File: config.mk
export PLATFORM = ihp-sg13g2
export DESIGN_NAME = fixmul_seq
export DESIGN_NICKNAME = d
export VERILOG_FILES = /design/src/rtl/fixmul_pkg.sv /design/src/rtl/fixmul_round_sat.sv /design/src/rtl/fixmul_seq.sv
export SDC_FILE = /design/constraint.sdc
export NUM_CORES = 1
export LEC_CHECK = 0
export BUFFER_PORTS_ARGS = -buffer_cell sg13g2_buf_2
export CAP_MARGIN = 10
export CORE_UTILIZATION = 30
export DETAILED_ROUTE_END_ITERATION = 16
export MAX_ROUTING_LAYER = Metal4
export REMOVE_ABC_BUFFERS = 1
export SLEW_MARGIN = 20
export SYNTH_ARGS = -nofsm -noshare
export SYNTH_HDL_FRONTEND = slang
export SYNTH_SLANG_ARGS = --single-unit
export TNS_END_PERCENT = 5
File: constraint.sdc
create_clock -name clock -period 4.3 [get_ports clock]
set_clock_uncertainty 0.15 [all_clocks]
set_input_delay 0.215 -clock clock [delete_from_list [all_inputs] [get_ports clock]]
set_output_delay 0.215 -clock clock [all_outputs]
set_load 0.01 [all_outputs]
File: src/rtl/fixmul_pkg.sv
// Shared types and constants for the sequential fixed-point multiplier.
// Saturation on overflow is enabled by defining FIXMUL_SAT_EN.
package fixmul_pkg;

  localparam int DEFAULT_Q_BITS  = 10;
  localparam int DEFAULT_D_WIDTH = 32;

  typedef enum logic [1:0] {
    IDLE,
    BUSY,
    DONE
  } state_e;

  function automatic logic [63:0] rnd_const(input int q);
    return 64'(1) << (q - 1);
  endfunction

endpackage

File: src/rtl/fixmul_round_sat.sv
// Rounds an unsigned magnitude, applies sign, then wraps or clamps.
// Clamping is built only when FIXMUL_SAT_EN is defined.
module fixmul_round_sat
  import fixmul_pkg::*;
#(
  parameter int Q_BITS  = DEFAULT_Q_BITS,
  parameter int D_WIDTH = DEFAULT_D_WIDTH
) (
  input  logic [2*D_WIDTH-1:0] acc,
  input  logic                 sign,
  output logic [D_WIDTH-1:0]   product
);

  localparam int AW = 2 * D_WIDTH + 1;
  localparam logic [AW-1:0] NEG_LIM = AW'(1) << (D_WIDTH - 1);
  localparam logic [AW-1:0] POS_LIM = NEG_LIM - AW'(1);

  logic [AW-1:0]      sum;
  logic [AW-1:0]      r;
  logic [D_WIDTH-1:0] r_lo;
  logic               neg;
  logic               pos_ovf;
  logic               neg_ovf;
  logic               sat_en;

  // Extra top bit keeps the rounding add from overflowing.
  assign sum  = {1'b0, acc} + AW'(rnd_const(Q_BITS));
  assign r    = sum >> Q_BITS;
  assign r_lo = r[D_WIDTH-1:0];
  assign neg  = sign && (r != '0);

  assign pos_ovf = !neg && (r > POS_LIM);
  assign neg_ovf = neg && (r > NEG_LIM);

`ifdef FIXMUL_SAT_EN
  assign sat_en = 1'b1;
`else
  assign sat_en = 1'b0;
`endif

  always_comb begin
    product = neg ? (~r_lo + 1'b1) : r_lo;
    if (sat_en && pos_ovf) begin
      product = {1'b0, {(D_WIDTH-1){1'b1}}};
    end else if (sat_en && neg_ovf) begin
      product = {1'b1, {(D_WIDTH-1){1'b0}}};
    end
  end

endmodule

File: src/rtl/fixmul_seq.sv
// Shift-add signed fixed-point multiplier, one multiplier bit per cycle.
// Optional output clamp via FIXMUL_SAT_EN (see fixmul_round_sat).
module fixmul_seq
  import fixmul_pkg::*;
#(
  parameter int Q_BITS  = DEFAULT_Q_BITS,
  parameter int D_WIDTH = DEFAULT_D_WIDTH
) (
  input  logic               clock,
  input  logic               reset,
  input  logic [D_WIDTH-1:0] multiplicand,
  input  logic [D_WIDTH-1:0] multiplier,
  input  logic               valid_in,
  output logic               ready_in,
  output logic [D_WIDTH-1:0] product,
  output logic               valid_out,
  input  logic               ready_out
);

  localparam int CW = $clog2(D_WIDTH);
  localparam int AW = 2 * D_WIDTH;

  state_e             state_q, state_d;
  logic [D_WIDTH-1:0] a_mag_q, a_mag_d;
  logic [D_WIDTH-1:0] b_mag_q, b_mag_d;
  logic [AW-1:0]      acc_q, acc_d;
  logic [CW-1:0]      cnt_q, cnt_d;
  logic               sign_q, sign_d;
  logic [D_WIDTH-1:0] prod_q, prod_d;
  logic               vout_q, vout_d;

  logic [D_WIDTH-1:0] a_abs;
  logic [D_WIDTH-1:0] b_abs;
  logic [AW-1:0]      part;
  logic [AW-1:0]      acc_nxt;
  logic [D_WIDTH-1:0] rs_prod;

  // Unsigned view makes the most negative value map to 2^(D_WIDTH-1).
  assign a_abs = multiplicand[D_WIDTH-1] ? (~multiplicand + 1'b1)
                                         : multiplicand;
  assign b_abs = multiplier[D_WIDTH-1] ? (~multiplier + 1'b1)
                                       : multiplier;

  assign part    = {{D_WIDTH{1'b0}}, a_mag_q} << cnt_q;
  assign acc_nxt = b_mag_q[cnt_q] ? (acc_q + part) : acc_q;

  fixmul_round_sat #(
    .Q_BITS  (Q_BITS),
    .D_WIDTH (D_WIDTH)
  ) u_round_sat (
    .acc     (acc_nxt),
    .sign    (sign_q),
    .product (rs_prod)
  );

  assign ready_in  = (state_q == IDLE);
  assign valid_out = vout_q;
  assign product   = prod_q;

  always_comb begin
    state_d = state_q;
    a_mag_d = a_mag_q;
    b_mag_d = b_mag_q;
    acc_d   = acc_q;
    cnt_d   = cnt_q;
    sign_d  = sign_q;
    prod_d  = prod_q;
    vout_d  = vout_q;
    unique case (state_q)
      IDLE: begin
        if (valid_in) begin
          a_mag_d = a_abs;
          b_mag_d = b_abs;
          sign_d  = multiplicand[D_WIDTH-1]
                  ^ multiplier[D_WIDTH-1];
          acc_d   = '0;
          cnt_d   = '0;
          state_d = BUSY;
        end
      end
      BUSY: begin
        acc_d = acc_nxt;
        cnt_d = cnt_q + 1'b1;
        if (cnt_q == CW'(D_WIDTH - 1)) begin
          prod_d  = rs_prod;
          vout_d  = 1'b1;
          state_d = DONE;
        end
      end
      DONE: begin
        if (ready_out) begin
          vout_d  = 1'b0;
          state_d = IDLE;
        end
      end
      default: state_d = IDLE;
    endcase
  end

  always_ff @(posedge clock or negedge reset) begin
    if (!reset) begin
      state_q <= IDLE;
      a_mag_q <= '0;
      b_mag_q <= '0;
      acc_q   <= '0;
      cnt_q   <= '0;
      sign_q  <= 1'b0;
      prod_q  <= '0;
      vout_q  <= 1'b0;
    end else begin
      state_q <= state_d;
      a_mag_q <= a_mag_d;
      b_mag_q <= b_mag_d;
      acc_q   <= acc_d;
      cnt_q   <= cnt_d;
      sign_q  <= sign_d;
      prod_q  <= prod_d;
      vout_q  <= vout_d;
    end
  end

endmodule

==> results of run 1 <==
-- cells in the mapped netlist, drive strengths merged --
master,number
or4,9
o21ai,295
or2,40
a21oi,126
and2,73
dfrbpq,169
nor3,83
nand4,31
and3,23
mux2,97
or3,19
xnor2,127
and4,18
buf,384
mux4,62
a21o,80
a22oi,71
nand3,102
nor2b,55
nand2,321
nor4,30
a221oi,66
inv,105
nor2,181
nand3b,14
xor2,72
nand2b,50
-- state kept, by name (all words and copies together) (netlist names) --
signal / cells
acc_q: 64
a_mag_q: 32
b_mag_q: 32
product: 32
cnt_q: 5
state_q: 2
sign_q: 1
valid_out: 1
-- path summary, 6_finish.rpt --
path,from,endpoint,slack (ns),cells past startpoint
worst max-delay path,cnt_q[0]$_DFFE_PN0P_,product[16]$_DFFE_PN0P_,-0.47,30
worst min-delay path,multiplicand[8],a_mag_q[8]$_DFFE_PN0P_,0.05,3
worst max register to register,cnt_q[0]$_DFFE_PN0P_,product[16]$_DFFE_PN0P_,-0.47,30
worst min register to register,product[8]$_DFFE_PN0P_,product[8]$_DFFE_PN0P_,0.13,2
max in group asynchronous,reset,product[1]$_DFFE_PN0P_,2.45,7
min in group asynchronous,reset,b_mag_q[9]$_DFFE_PN0P_,0.36,2
-- per-layer routing --
layer	track usage [%]	wire (um)
Metal2	18.3	44000
Metal3	14.1	43900
Metal4	0.104	3680
Metal5	-	0
-- area by class of cell --
type / count / area [um2] / share of cell area, %
clock buffer: 49 / 2220 / 5.04
clock inverter: 9 / 49.0 / 0.111
inverter: 105 / 579 / 1.31
multi-input combinational: 2045 / 23000 / 52.1
sequential: 169 / 8280 / 18.8
timing repair buffer: 1137 / 9990 / 22.6
-- critical path: cells and delay by family (launching register included) --
kind / cells / cell delay (ns)
flops: 1 / 0.24
mux: 3 / 0.67
compound gates: 10 / 1.35
xor+xnor: 2 / 0.23
buf+inv: 7 / 0.78
simple gates: 8 / 1.23
-- stage by stage --
stage	setup slack, ns	hold WS, ns	util [%]
after floorplan	-2.28	0.112	-
after global placement	-0.466	0.122	34.0
after detailed placement	-0.489	0.127	34.0
after CTS	-0.299	0.00748	37.2
after global routing	-0.698	0.0208	37.6
final	-0.472	0.0490	37.6
-- cells by family after synthesis --
logic type	synth area share, %
buffers and inverters	12.8
DFF	23.2
xor gates and xnor gates	8.08
and+or+nand+nor	25.9
AOI/OAI and AO/OA	18.5
muxes	11.5
-- repair_timing --
| action | in CTS | in global routing |
|---|---|---|
| setup buffers | 29 | 44 |
| hold endpoints to repair | 66 | 0 |
| endpoints found under the setup margin | 31 | 32 |
| pin swaps | 36 | 69 |
| gates cloned | 0 | 0 |
| hold buffers | 65 | 0 |
| gates resized for setup | 28 | 46 |
==> results by stage, run 1 <==
CTS:
- The number of buffers added by the clock tree synthesis step is 49.
- The H-tree was split into 5 levels.
- The worst-case clock buffer depth is 3.
- The clock insertion delay at the later pin of the skew report is 0.31 ns.
- The CTS tree is built.
- The tree is rooted in a sg13g2_buf_16.
- The clock net in this run drives a total of 169 sinks.
- The clock-pin slew on the worst setup and hold paths is 0.02 ns.

Routing:
- Once detail routing completed, the nets flagged for antenna violations numbered 0.
- The remaining routing DRC violations is 0.
- The routed wire length is 91.6 mm.
- The routed length per placed instance is 26.1 um.
- The routed layout has 21600 vias.
- The via count normalized by instance count is 6.14.
- The first detailed-routing pass took 5 iterations.
- The detailed router's first-iteration violation count is 1185.

Cells and area:
- The number of filler cells placed in the layout is 7570.
- From synthesis to final layout, the design area changed by 23.5%.
- The number of standard cells in the layout, taps in and fillers out is 3514.
- The repair_antennas step left the layout with diodes totalling 0.
- The post-layout net count is 3575.
- Leaving out fill and tap cells, the most frequent cells in the layout are sg13g2_buf_1, sg13g2_nand2_1, sg13g2_o21ai_1.
- The commonest non-fill, non-tap cell in the layout is sg13g2_buf_1.
- The area of all placed cells without fillers is 0.0441 mm2.
- Of the cells placed in the final design, the portion with a size suffix greater than 1 is 11.0%.

Setup path:
- The peak fanout along the critical path is 7.
- STA classifies the critical path endpoint as a register.
- On the worst path, the slowest cell contributes a delay of 0.27 ns.
- The startpoint type of the worst setup path is a register.
- The largest individual stage delay along the critical path comes from the cell sg13g2_a221oi_1.
- STA puts the critical path data arrival time at 4.80 ns.
- The dominant cell type by count on the critical path is sg13g2_a221oi_1.
- Data on the critical path is required at its endpoint by 4.33 ns.
- The critical path is of the reg2reg type.

Global route:
- The number of global-route vias before repair is 21300.
- The first global-routing pass estimated 140 mm of wire.
- The number of antenna violations at the first check in global routing is 0.
- Global routing used 11.1% of the available tracks.
- The residual overflow from global routing is 0.
- Entering global routing, the biggest net connects 17 pins.

Min path:
- The path class of the lowest-slack min-delay path is in2reg.

Logic synthesis:
- The leading area contributor after synthesis is sg13g2_dfrbpq_1.
- By area the synthesized netlist is led by sg13g2_dfrbpq_1, sg13g2_o21ai_1, sg13g2_mux4_1.
- The mean post-synth cell area is 13.2 um2.
- The synthesis-stage register bit count is 169.
- The number of different library cells in the post-synthesis netlist is 41.
- The summed instance area of the synthesized netlist is 0.0357 mm2.
- The share of the synthesized area in the top cell type is 23.2%.
- The count of synthesis-stage warnings from yosys is 1.
- The post-synthesis instance total is 2703.
- The sequential cell area fraction in the yosys report is 23.2%.

Placement:
- After legalization and detailed placement, the total HPWL measured 74.7 mm.
- The congestion estimate from routability-driven global placement came to 0.664.
- The total instance count after detailed placement is 3318.
- The post-place instance area is 0.0399 mm2.
- Input and output buffers added on the ports amount to 101.

Floorplanning:
- For this configuration, the core starts out at a cell density of 30.5%.
- The die outline width is 380 um.
- The height of the die is 380 um.
- The die covers 0.145 mm2.
- The number of cell rows is 90.
- The flow inserted 0 tap cells.
- The area of the core region is 0.117 mm2.
- In this run the count of I/O pins placed on the die edge is 102.

STA:
- For the pin with the worst max-slew slack, the measured transition is 0.728 ns.
- The count of pins over their slew limit was 0.
- Dividing the final minimum period by the clock period gives 111%.
- The hold violation total from the final report is 0.
- Setup repair after global routing could not meet its margin everywhere.
- In this run the tightest slew margin relative to its limit is 71.0%.
- The number of setup violations in the final report is 31.
- The number of max-fanout violations in the final report is 1.
- Based on the critical path, the design can be clocked at up to 210 MHz.
- The worst-case setup margin in the final layout is -0.472 ns.
- The final sum of negative setup slack is -12.66 ns.
- Subtracting the final worst setup slack from the clock period gives 4.77 ns.

Run status:
- The flow ran to the end, but the final reports show violations.
- The checks that failed: max-fanout violations, negative setup slack.

Job:
- The number of violations of the max-capacitance limit is 0.
Power of run 1 is not shown: default switching activity piles up to over one toggle a cycle in this logic, so the estimate is an artifact.
==> run 2: changes to the inputs <==
PLACE_DENSITY = 0.56   (was default)
==> run 2 against run 1 <==
Effect of this change: the flow still finishes with violations (max-fanout violations, negative setup slack); highest routed layer unchanged; critical path depth rose by 11; final cell count up 1.8%; design area is 1.3% higher; die area unchanged.
==> results by stage, run 2 (synthesized netlist as in run 1, its figures left out) <==
Run status:
- The run finished, with violations left.
- The final reports fail on max-fanout violations, negative setup slack.

Min path:
- The path class of the lowest-slack min-delay path is in2async.

Setup path:
- The number of cells on the worst reg-to-reg path came to 41 (+37%).
- The data required time of the critical path was 4.33 ns (about the same).
- The arrival time of the worst setup path is 4.78 ns (-0.02 ns).
- Counting stages on the worst path, the most repeated cell is sg13g2_buf_1.
- The startpoint of the worst register-to-register path is cnt_q[3]$_DFFE_PN0P_.
- The sum of buffers and inverters on the critical path is 25 (+18).
- The largest delay contributor family on the critical path is buffers and inverters.
- The worst register-to-register path ends at acc_q[55]$_DFFE_PN0P_.
- The critical path in this run is classified as reg2reg.
- The critical path depth came to 41 (+37%).
- The startpoint type of the worst setup path is a register.
- The most critical setup path has its startpoint at cnt_q[3]$_DFFE_PN0P_.
- The peak fanout along the critical path is 8 (+1).
- The cell with the largest stage delay on the worst path is sg13g2_mux4_1.
- The capture point of the critical path is acc_q[55]$_DFFE_PN0P_.
- The stage delay of the slowest cell on the critical path is 0.27 ns (about the same).
- The sort of element at the end of the critical path is a register.
- The register-to-register path setup slack is -0.45 ns (+0.02 ns).

CTS:
- The clock-pin slew on the worst setup and hold paths is 0.02 ns (about the same).
- The root buffer cell chosen for the clock tree is sg13g2_buf_16.
- The number of buffers added by the clock tree synthesis step came to 49 (unchanged).
- The number of clock sinks is 169 (unchanged).
- The clock insertion delay at the later pin of the skew report is 0.32 ns (about the same).
- The worst-case clock buffer depth came to 3 (unchanged).
- TritonCTS built the clock tree.
- The deepest level of the CTS H-tree was 5 (unchanged).

Cells and area:
- The number of flip-flops under the largest register name is 64 (unchanged).
- In the layout the commonest cells are sg13g2_buf_1, sg13g2_nand2_1, sg13g2_o21ai_1.
- The number of filler cells placed in the layout came to 7726 (+2.1%).
- The commonest non-fill, non-tap cell in the layout is sg13g2_buf_1.
- acc_q holds more flip-flops than any other register.
- The post-layout net count is 3637 (+1.7%).
- The post-synthesis to final-layout area growth is 25.1%.
- The footprint of the flip-flops and latches is 0.00828 mm2 (about the same).
- The share of post-route cells with drive strength above 1 came to 10.8% (-0.25 points).
- The antenna diode count was 0 (unchanged).
- The number of standard cells in the layout, taps in and fillers out is 3576 (+1.8%).
- The area taken by multi-input logic gates is 0.0230 mm2 (+0.12%).

Placement:
- The routability-driven placement congestion ratio came to 0.645 (-2.8%).
- The number of buffers added on ports was 101 (unchanged).
- The detailed placement HPWL was 76.6 mm (+2.6%).
- The total instance count after detailed placement is 3360 (+1.3%).

Routing:
- The routed length per placed instance is 26.2 um (+0.63%).
- The routed wire length is 93.8 mm (+2.4%).
- The via count normalized by instance count came to 6.05 (-1.5%).
- The detailed router's first-iteration violation count is 1199 (+1.2%).
- The length of the first detailed-routing pass in iterations is 5 (unchanged).
- The via count is 21600 (+0.29%).
- The remaining routing DRC violations is 0 (unchanged).
- The number of nets with antenna violations after routing came to 0 (unchanged).

STA:
- The number of setup violations in the final report was 32 (+3.2%).
- The worst max-slew margin expressed relative to the limit is 71.2% (+0.22 points).
- The final period demand of the worst path was 4.75 ns (-0.0208 ns).
- The transition time of the tightest slew-check pin is 0.723 ns (-0.00547 ns).
- The portion of the clock cycle consumed by the worst path in the final layout is 110% (-0.48 points).
- Setup repair after global routing could not meet its margin everywhere.
- The hold violation total from the final report is 0 (unchanged).
- The number of max-fanout violations in the final report is 1 (unchanged).
- The worst-case setup margin in the final layout is -0.451 ns (+0.0208 ns).
- The fmax was 210 MHz (+0.44%).
- The count of pins over their slew limit is 0 (unchanged).

Floorplanning:
- The total I/O pin count came to 102 (unchanged).
- The area of the core region is 0.117 mm2 (unchanged).
- The height of the die is 380 um (unchanged).
- The die outline width is 380 um (unchanged).
- The area of the die was 0.145 mm2 (unchanged).
- The starting density of the core is 30.5% (unchanged).
- The number of tap cells inserted is 0 (unchanged).
- The number of cell rows came to 90 (unchanged).

Global route:
- The global-route wire length before repair came to 144 mm (+3.0%).
- The residual overflow from global routing is 0 (unchanged).
- The number of antenna violations at the first check in global routing is 0 (unchanged).
- The number of global-route vias before repair is 21800 (+2.3%).
- The maximum number of pins on one net before global-route repair is 17 (unchanged).
- The overall global routing resource usage is 11.5% (+0.45 points).

Job:
- The number of violations of the max-capacitance limit is 0 (unchanged).
[run 2: worst reg2reg max path: cells and delay by family (launching register included)]
family                    cells  stage delay, ns
AOI/OAI and AO/OA             7            0.96
DFF                           1            0.19
and+or+nand+nor               5            0.72
muxes                         2            0.48
buffers and inverters        25            1.90
xor gates and xnor gates      2            0.22
[run 2: per-layer routing]
layer,vias up,track usage [%],share of wire (%),routed length (um)
Metal5,-,-,0,0
Metal4,0,0.273,4.3,4060
Metal3,547,14.7,48,44900
Metal2,9863,18.9,48,44800
Metal1,11200,-,-,-
[run 2: layout make-up]
type,count,area share [%]
clock inverter,9,0.110
multi-input combinational,2045,51.6
clock buffer,49,4.97
inverter,105,1.29
timing repair buffer,1199,23.5
sequential,169,18.5
[run 2: worst min path at each step]
stage / start / to / slack, ns / depth (start not counted)
after CTS: reset / b_mag_q[11]$_DFFE_PN0P_ / 0.0004 / 1
after global placement: product[0]$_DFFE_PN0P_ / product[0]$_DFFE_PN0P_ / 0.12 / 2
after detailed placement: product[6]$_DFFE_PN0P_ / product[6]$_DFFE_PN0P_ / 0.13 / 2
after floorplan: b_mag_q[3]$_DFFE_PN0P_ / b_mag_q[3]$_DFFE_PN0P_ / 0.11 / 2
final: reset / b_mag_q[11]$_DFFE_PN0P_ / 0.05 / 1
after global routing: reset / b_mag_q[11]$_DFFE_PN0P_ / 0.02 / 1
[run 2: repair_timing]
| action | CTS | global route |
|---|---|---|
| setup buffers | 56 | 33 |
| gates resized for setup | 40 | 32 |
| hold endpoints to repair | 65 | 0 |
| endpoints found under the setup margin | 31 | 34 |
| pin swaps | 60 | 67 |
| hold buffers | 70 | 0 |
[run 2: stage by stage]
stage	hold WS (ns)	instance area, um2	setup slack [ns]	util (%)	setup TNS, ns
3_5_place_dp	0.127	40300	-0.443	34.3	-12.24
2_1_floorplan	0.112	31700	-2.28	-	-87.40
3_3_place_gp	0.122	40300	-0.448	34.3	-12.39
4_1_cts	0.000448	44300	-0.330	37.8	-8.89
5_1_grt	0.0182	44700	-0.770	38.1	-23.02
6_report	0.0475	44700	-0.451	38.1	-12.37
Power of run 2 is left out for the same reason.
==> run 3: changes to the inputs <==
==> constraint.sdc (replaced) <==
create_clock -name clock -period 4.3 [get_ports clock]
set_clock_uncertainty 0.15 [all_clocks]
set_input_delay 0.645 -clock clock [delete_from_list [all_inputs] [get_ports clock]]
set_output_delay 0.645 -clock clock [all_outputs]
set_load 0.01 [all_outputs]
==> run 3 against run 2 <==
Effect of this change: the run still ends with max-fanout violations, negative setup slack unresolved; register-to-register slack improved by 0.11 ns; count of clock-buffer cells in the layout did not move; final cell count fell by 2.9%; largest cell class unchanged; via count fell by 2.4%; first-iteration DRC count rose by 2.3%; routed wire length fell by 1.6%; critical path type unchanged; hold slack improved by 0.079 ns.
==> results by stage, run 3 (synthesized netlist as in run 1, its figures left out) <==
STA:
- The fmax is 215 MHz (+2.3%).
- The transition time of the tightest slew-check pin is 0.684 ns (-0.0386 ns).
- The count of pins over their slew limit is 0 (unchanged).
- The final sum of negative setup slack was -9.48 ns (+2.89 ns).
- The hold violation total from the final report came to 0 (unchanged).
- The final period demand of the worst path is 4.64 ns (-0.107 ns).
- The worst-case setup margin in the final layout is -0.344 ns (+0.107 ns).
- The number of setup violations in the final report is 32 (unchanged).
- The worst max-slew margin expressed relative to the limit came to 72.7% (+1.5 points).
- The number of max-fanout violations in the final report is 1 (unchanged).
- Setup repair after global routing could not meet its margin everywhere.
- The portion of the clock cycle consumed by the worst path in the final layout came to 108% (-2.5 points).

Global route:
- The number of antenna violations at the first check in global routing is 1 (+1).
- The global-route wire length before repair came to 141 mm (-1.9%).
- The overall global routing resource usage is 11.4% (-0.16 points).
- The maximum number of pins on one net before global-route repair is 17 (unchanged).
- The residual overflow from global routing is 0 (unchanged).
- The number of global-route vias before repair is 21500 (-1.4%).

Floorplanning:
- The area of the core region is 0.117 mm2 (unchanged).
- The die outline width is 380 um (unchanged).
- The starting density of the core is 30.5% (unchanged).
- The height of the die was 380 um (unchanged).
- The number of tap cells inserted is 0 (unchanged).
- The total I/O pin count came to 102 (unchanged).
- The number of cell rows is 90 (unchanged).
- The area of the die is 0.145 mm2 (unchanged).

Routing:
- The length of the first detailed-routing pass in iterations is 5 (unchanged).
- The number of nets with antenna violations after routing is 0 (unchanged).
- The routed wire length was 92.2 mm (-1.6%).
- The via count normalized by instance count came to 6.08 (+0.52%).
- The wire length the detailed router placed on Metal2 is 43.1 mm (-3.8%).
- The via count is 21100 (-2.4%).
- The wire length on Metal4 is 3.77 mm (-7.1%).
- The detailed router's first-iteration violation count is 1227 (+2.3%).
- The routed length per placed instance is 26.6 um (+1.3%).
- The wire length on Metal3 came to 45.4 mm (+1.1%).
- The remaining routing DRC violations was 0 (unchanged).

Cells and area:
- The area of all placed cells without fillers is 0.0431 mm2 (-3.7%).
- The top cell types in the final layout, fill and taps aside, are sg13g2_buf_1, sg13g2_nand2_1, sg13g2_o21ai_1.
- The antenna diode count came to 0 (unchanged).
- The number of flip-flops under the largest register name is 64 (unchanged).
- The post-layout net count is 3532 (-2.9%).
- The share of post-route cells with drive strength above 1 is 10.5% (-0.25 points).
- Counting flops per register, the top entry is acc_q.
- The library cell used most frequently in the layout, excluding fill and tap cells, is sg13g2_buf_1.
- The post-synthesis to final-layout area growth is 20.5%.
- The number of filler cells placed in the layout came to 7819 (+1.2%).

CTS:
- The number of buffers added by the clock tree synthesis step is 49 (unchanged).
- The count of hold-fix buffers inserted at cts is 0 (-100%).
- The worst-case clock buffer depth came to 3 (unchanged).
- The clock-pin slew on the worst setup and hold paths is 0.02 ns (about the same).
- The CTS tree is built.
- CTS placed an instance of sg13g2_buf_16 at the clock tree root.
- The clock insertion delay at the later pin of the skew report came to 0.32 ns (about the same).
- The number of clock sinks is 169 (unchanged).
- The deepest level of the CTS H-tree was 5 (unchanged).

Setup path:
- The peak fanout along the critical path is 8 (unchanged).
- The data required time of the critical path came to 4.33 ns (about the same).
- The sort of element at the end of the critical path is a register.
- Among the stages of the critical path, the cell type that occurs most often is sg13g2_buf_1.
- The sum of buffers and inverters on the critical path is 16 (-36%).
- The startpoint type of the worst setup path is a register.
- For this design, the slowest cell found on the critical path is sg13g2_a221oi_1.
- The arrival time of the worst setup path came to 4.68 ns (-0.10 ns).
- Grouping stages by cell kind, the critical path spends the most delay in compound AO/OA/AOI/OAI gates.
- The stage delay of the slowest cell on the critical path is 0.25 ns (-0.02 ns).
- The critical path start-end classification is reg2reg.

Placement:
- The pre-CTS setup slack is -0.434 ns (+0.00985 ns).
- The detailed placement HPWL is 76.4 mm (-0.30%).
- The routability-driven placement congestion ratio was 0.659 (+2.1%).
- The post-place instance area is 0.0400 mm2 (-0.56%).
- The number of buffers added on ports is 101 (unchanged).

Job:
- The number of violations of the max-capacitance limit is 0 (unchanged).

Min path:
- The path class of the lowest-slack min-delay path is reg2reg.

Run status:
- The flow ran to the end, but the final reports show violations.
- The checks that failed: max-fanout violations, negative setup slack.
-- run 3: cell count changes in the layout (fill, tap and decap cells not counted), sizes merged --
| cell | before | now |
|---|---|---|
| buf | 1178 | 1143 |
| dlygate4sd3 | 70 | 0 |
-- run 3: worst min-delay path: cells and delay by family, from the launching register on --
family / cells / cell delay, ns
AO/OA/AOI/OAI: 1 / 0.04
AND/OR/NAND/NOR: 1 / 0.03
flip-flops: 1 / 0.17
-- run 3: stage by stage --
step	instances	util (%)	hold WS [ns]
2_1_floorplan	2319	-	0.112
3_3_place_gp	3348	34.1	0.123
3_5_place_dp	3349	34.1	0.127
4_1_cts	3458	36.6	0.133
5_1_grt	3471	36.7	0.140
6_report	3471	36.7	0.127
-- run 3: final timing paths --
| kind | start | endpoint | slack, ns | depth (start not counted) |
|---|---|---|---|---|
| min in group asynchronous | reset | a_mag_q[10]$_DFFE_PN0P_ | 0.67 | 2 |
| max in group asynchronous | reset | acc_q[26]$_DFFE_PN0P_ | 2.51 | 5 |
| hold / removal | product[12]$_DFFE_PN0P_ | product[12]$_DFFE_PN0P_ | 0.13 | 2 |
| setup reg to reg | cnt_q[0]$_DFFE_PN0P_ | product[31]$_DFFE_PN0P_ | -0.34 | 38 |
| hold reg to reg | product[12]$_DFFE_PN0P_ | product[12]$_DFFE_PN0P_ | 0.13 | 2 |
| setup / recovery | cnt_q[0]$_DFFE_PN0P_ | product[31]$_DFFE_PN0P_ | -0.34 | 38 |
-- run 3: final cells by class --
cell class	instances	area, um2	area share (%)
clock buffers	49	2220	5.16
repair buffers	1094	8930	20.7
flip-flops and latches	169	8280	19.2
clock inverters	9	49.0	0.114
inverters	105	577	1.34
multi-input cells	2045	23000	53.4
-- run 3: timing repair --
item	CTS	global route
pin swaps	53	22
resized for setup	43	21
endpoints found under the setup margin	31	33
hold endpoints to repair	0	0
setup buffers	51	14
-- run 3: per-layer routing --
| layer | up-vias | global-route usage [%] | part of all wire [%] |
|---|---|---|---|
| Metal4 | 0 | 0.116 | 4.1 |
| Metal1 | 11000 | - | - |
| Metal2 | 9607 | 18.3 | 47 |
| Metal3 | 483 | 14.9 | 49 |
| Metal5 | - | - | 0 |
Power of run 3 is left out for the same reason.
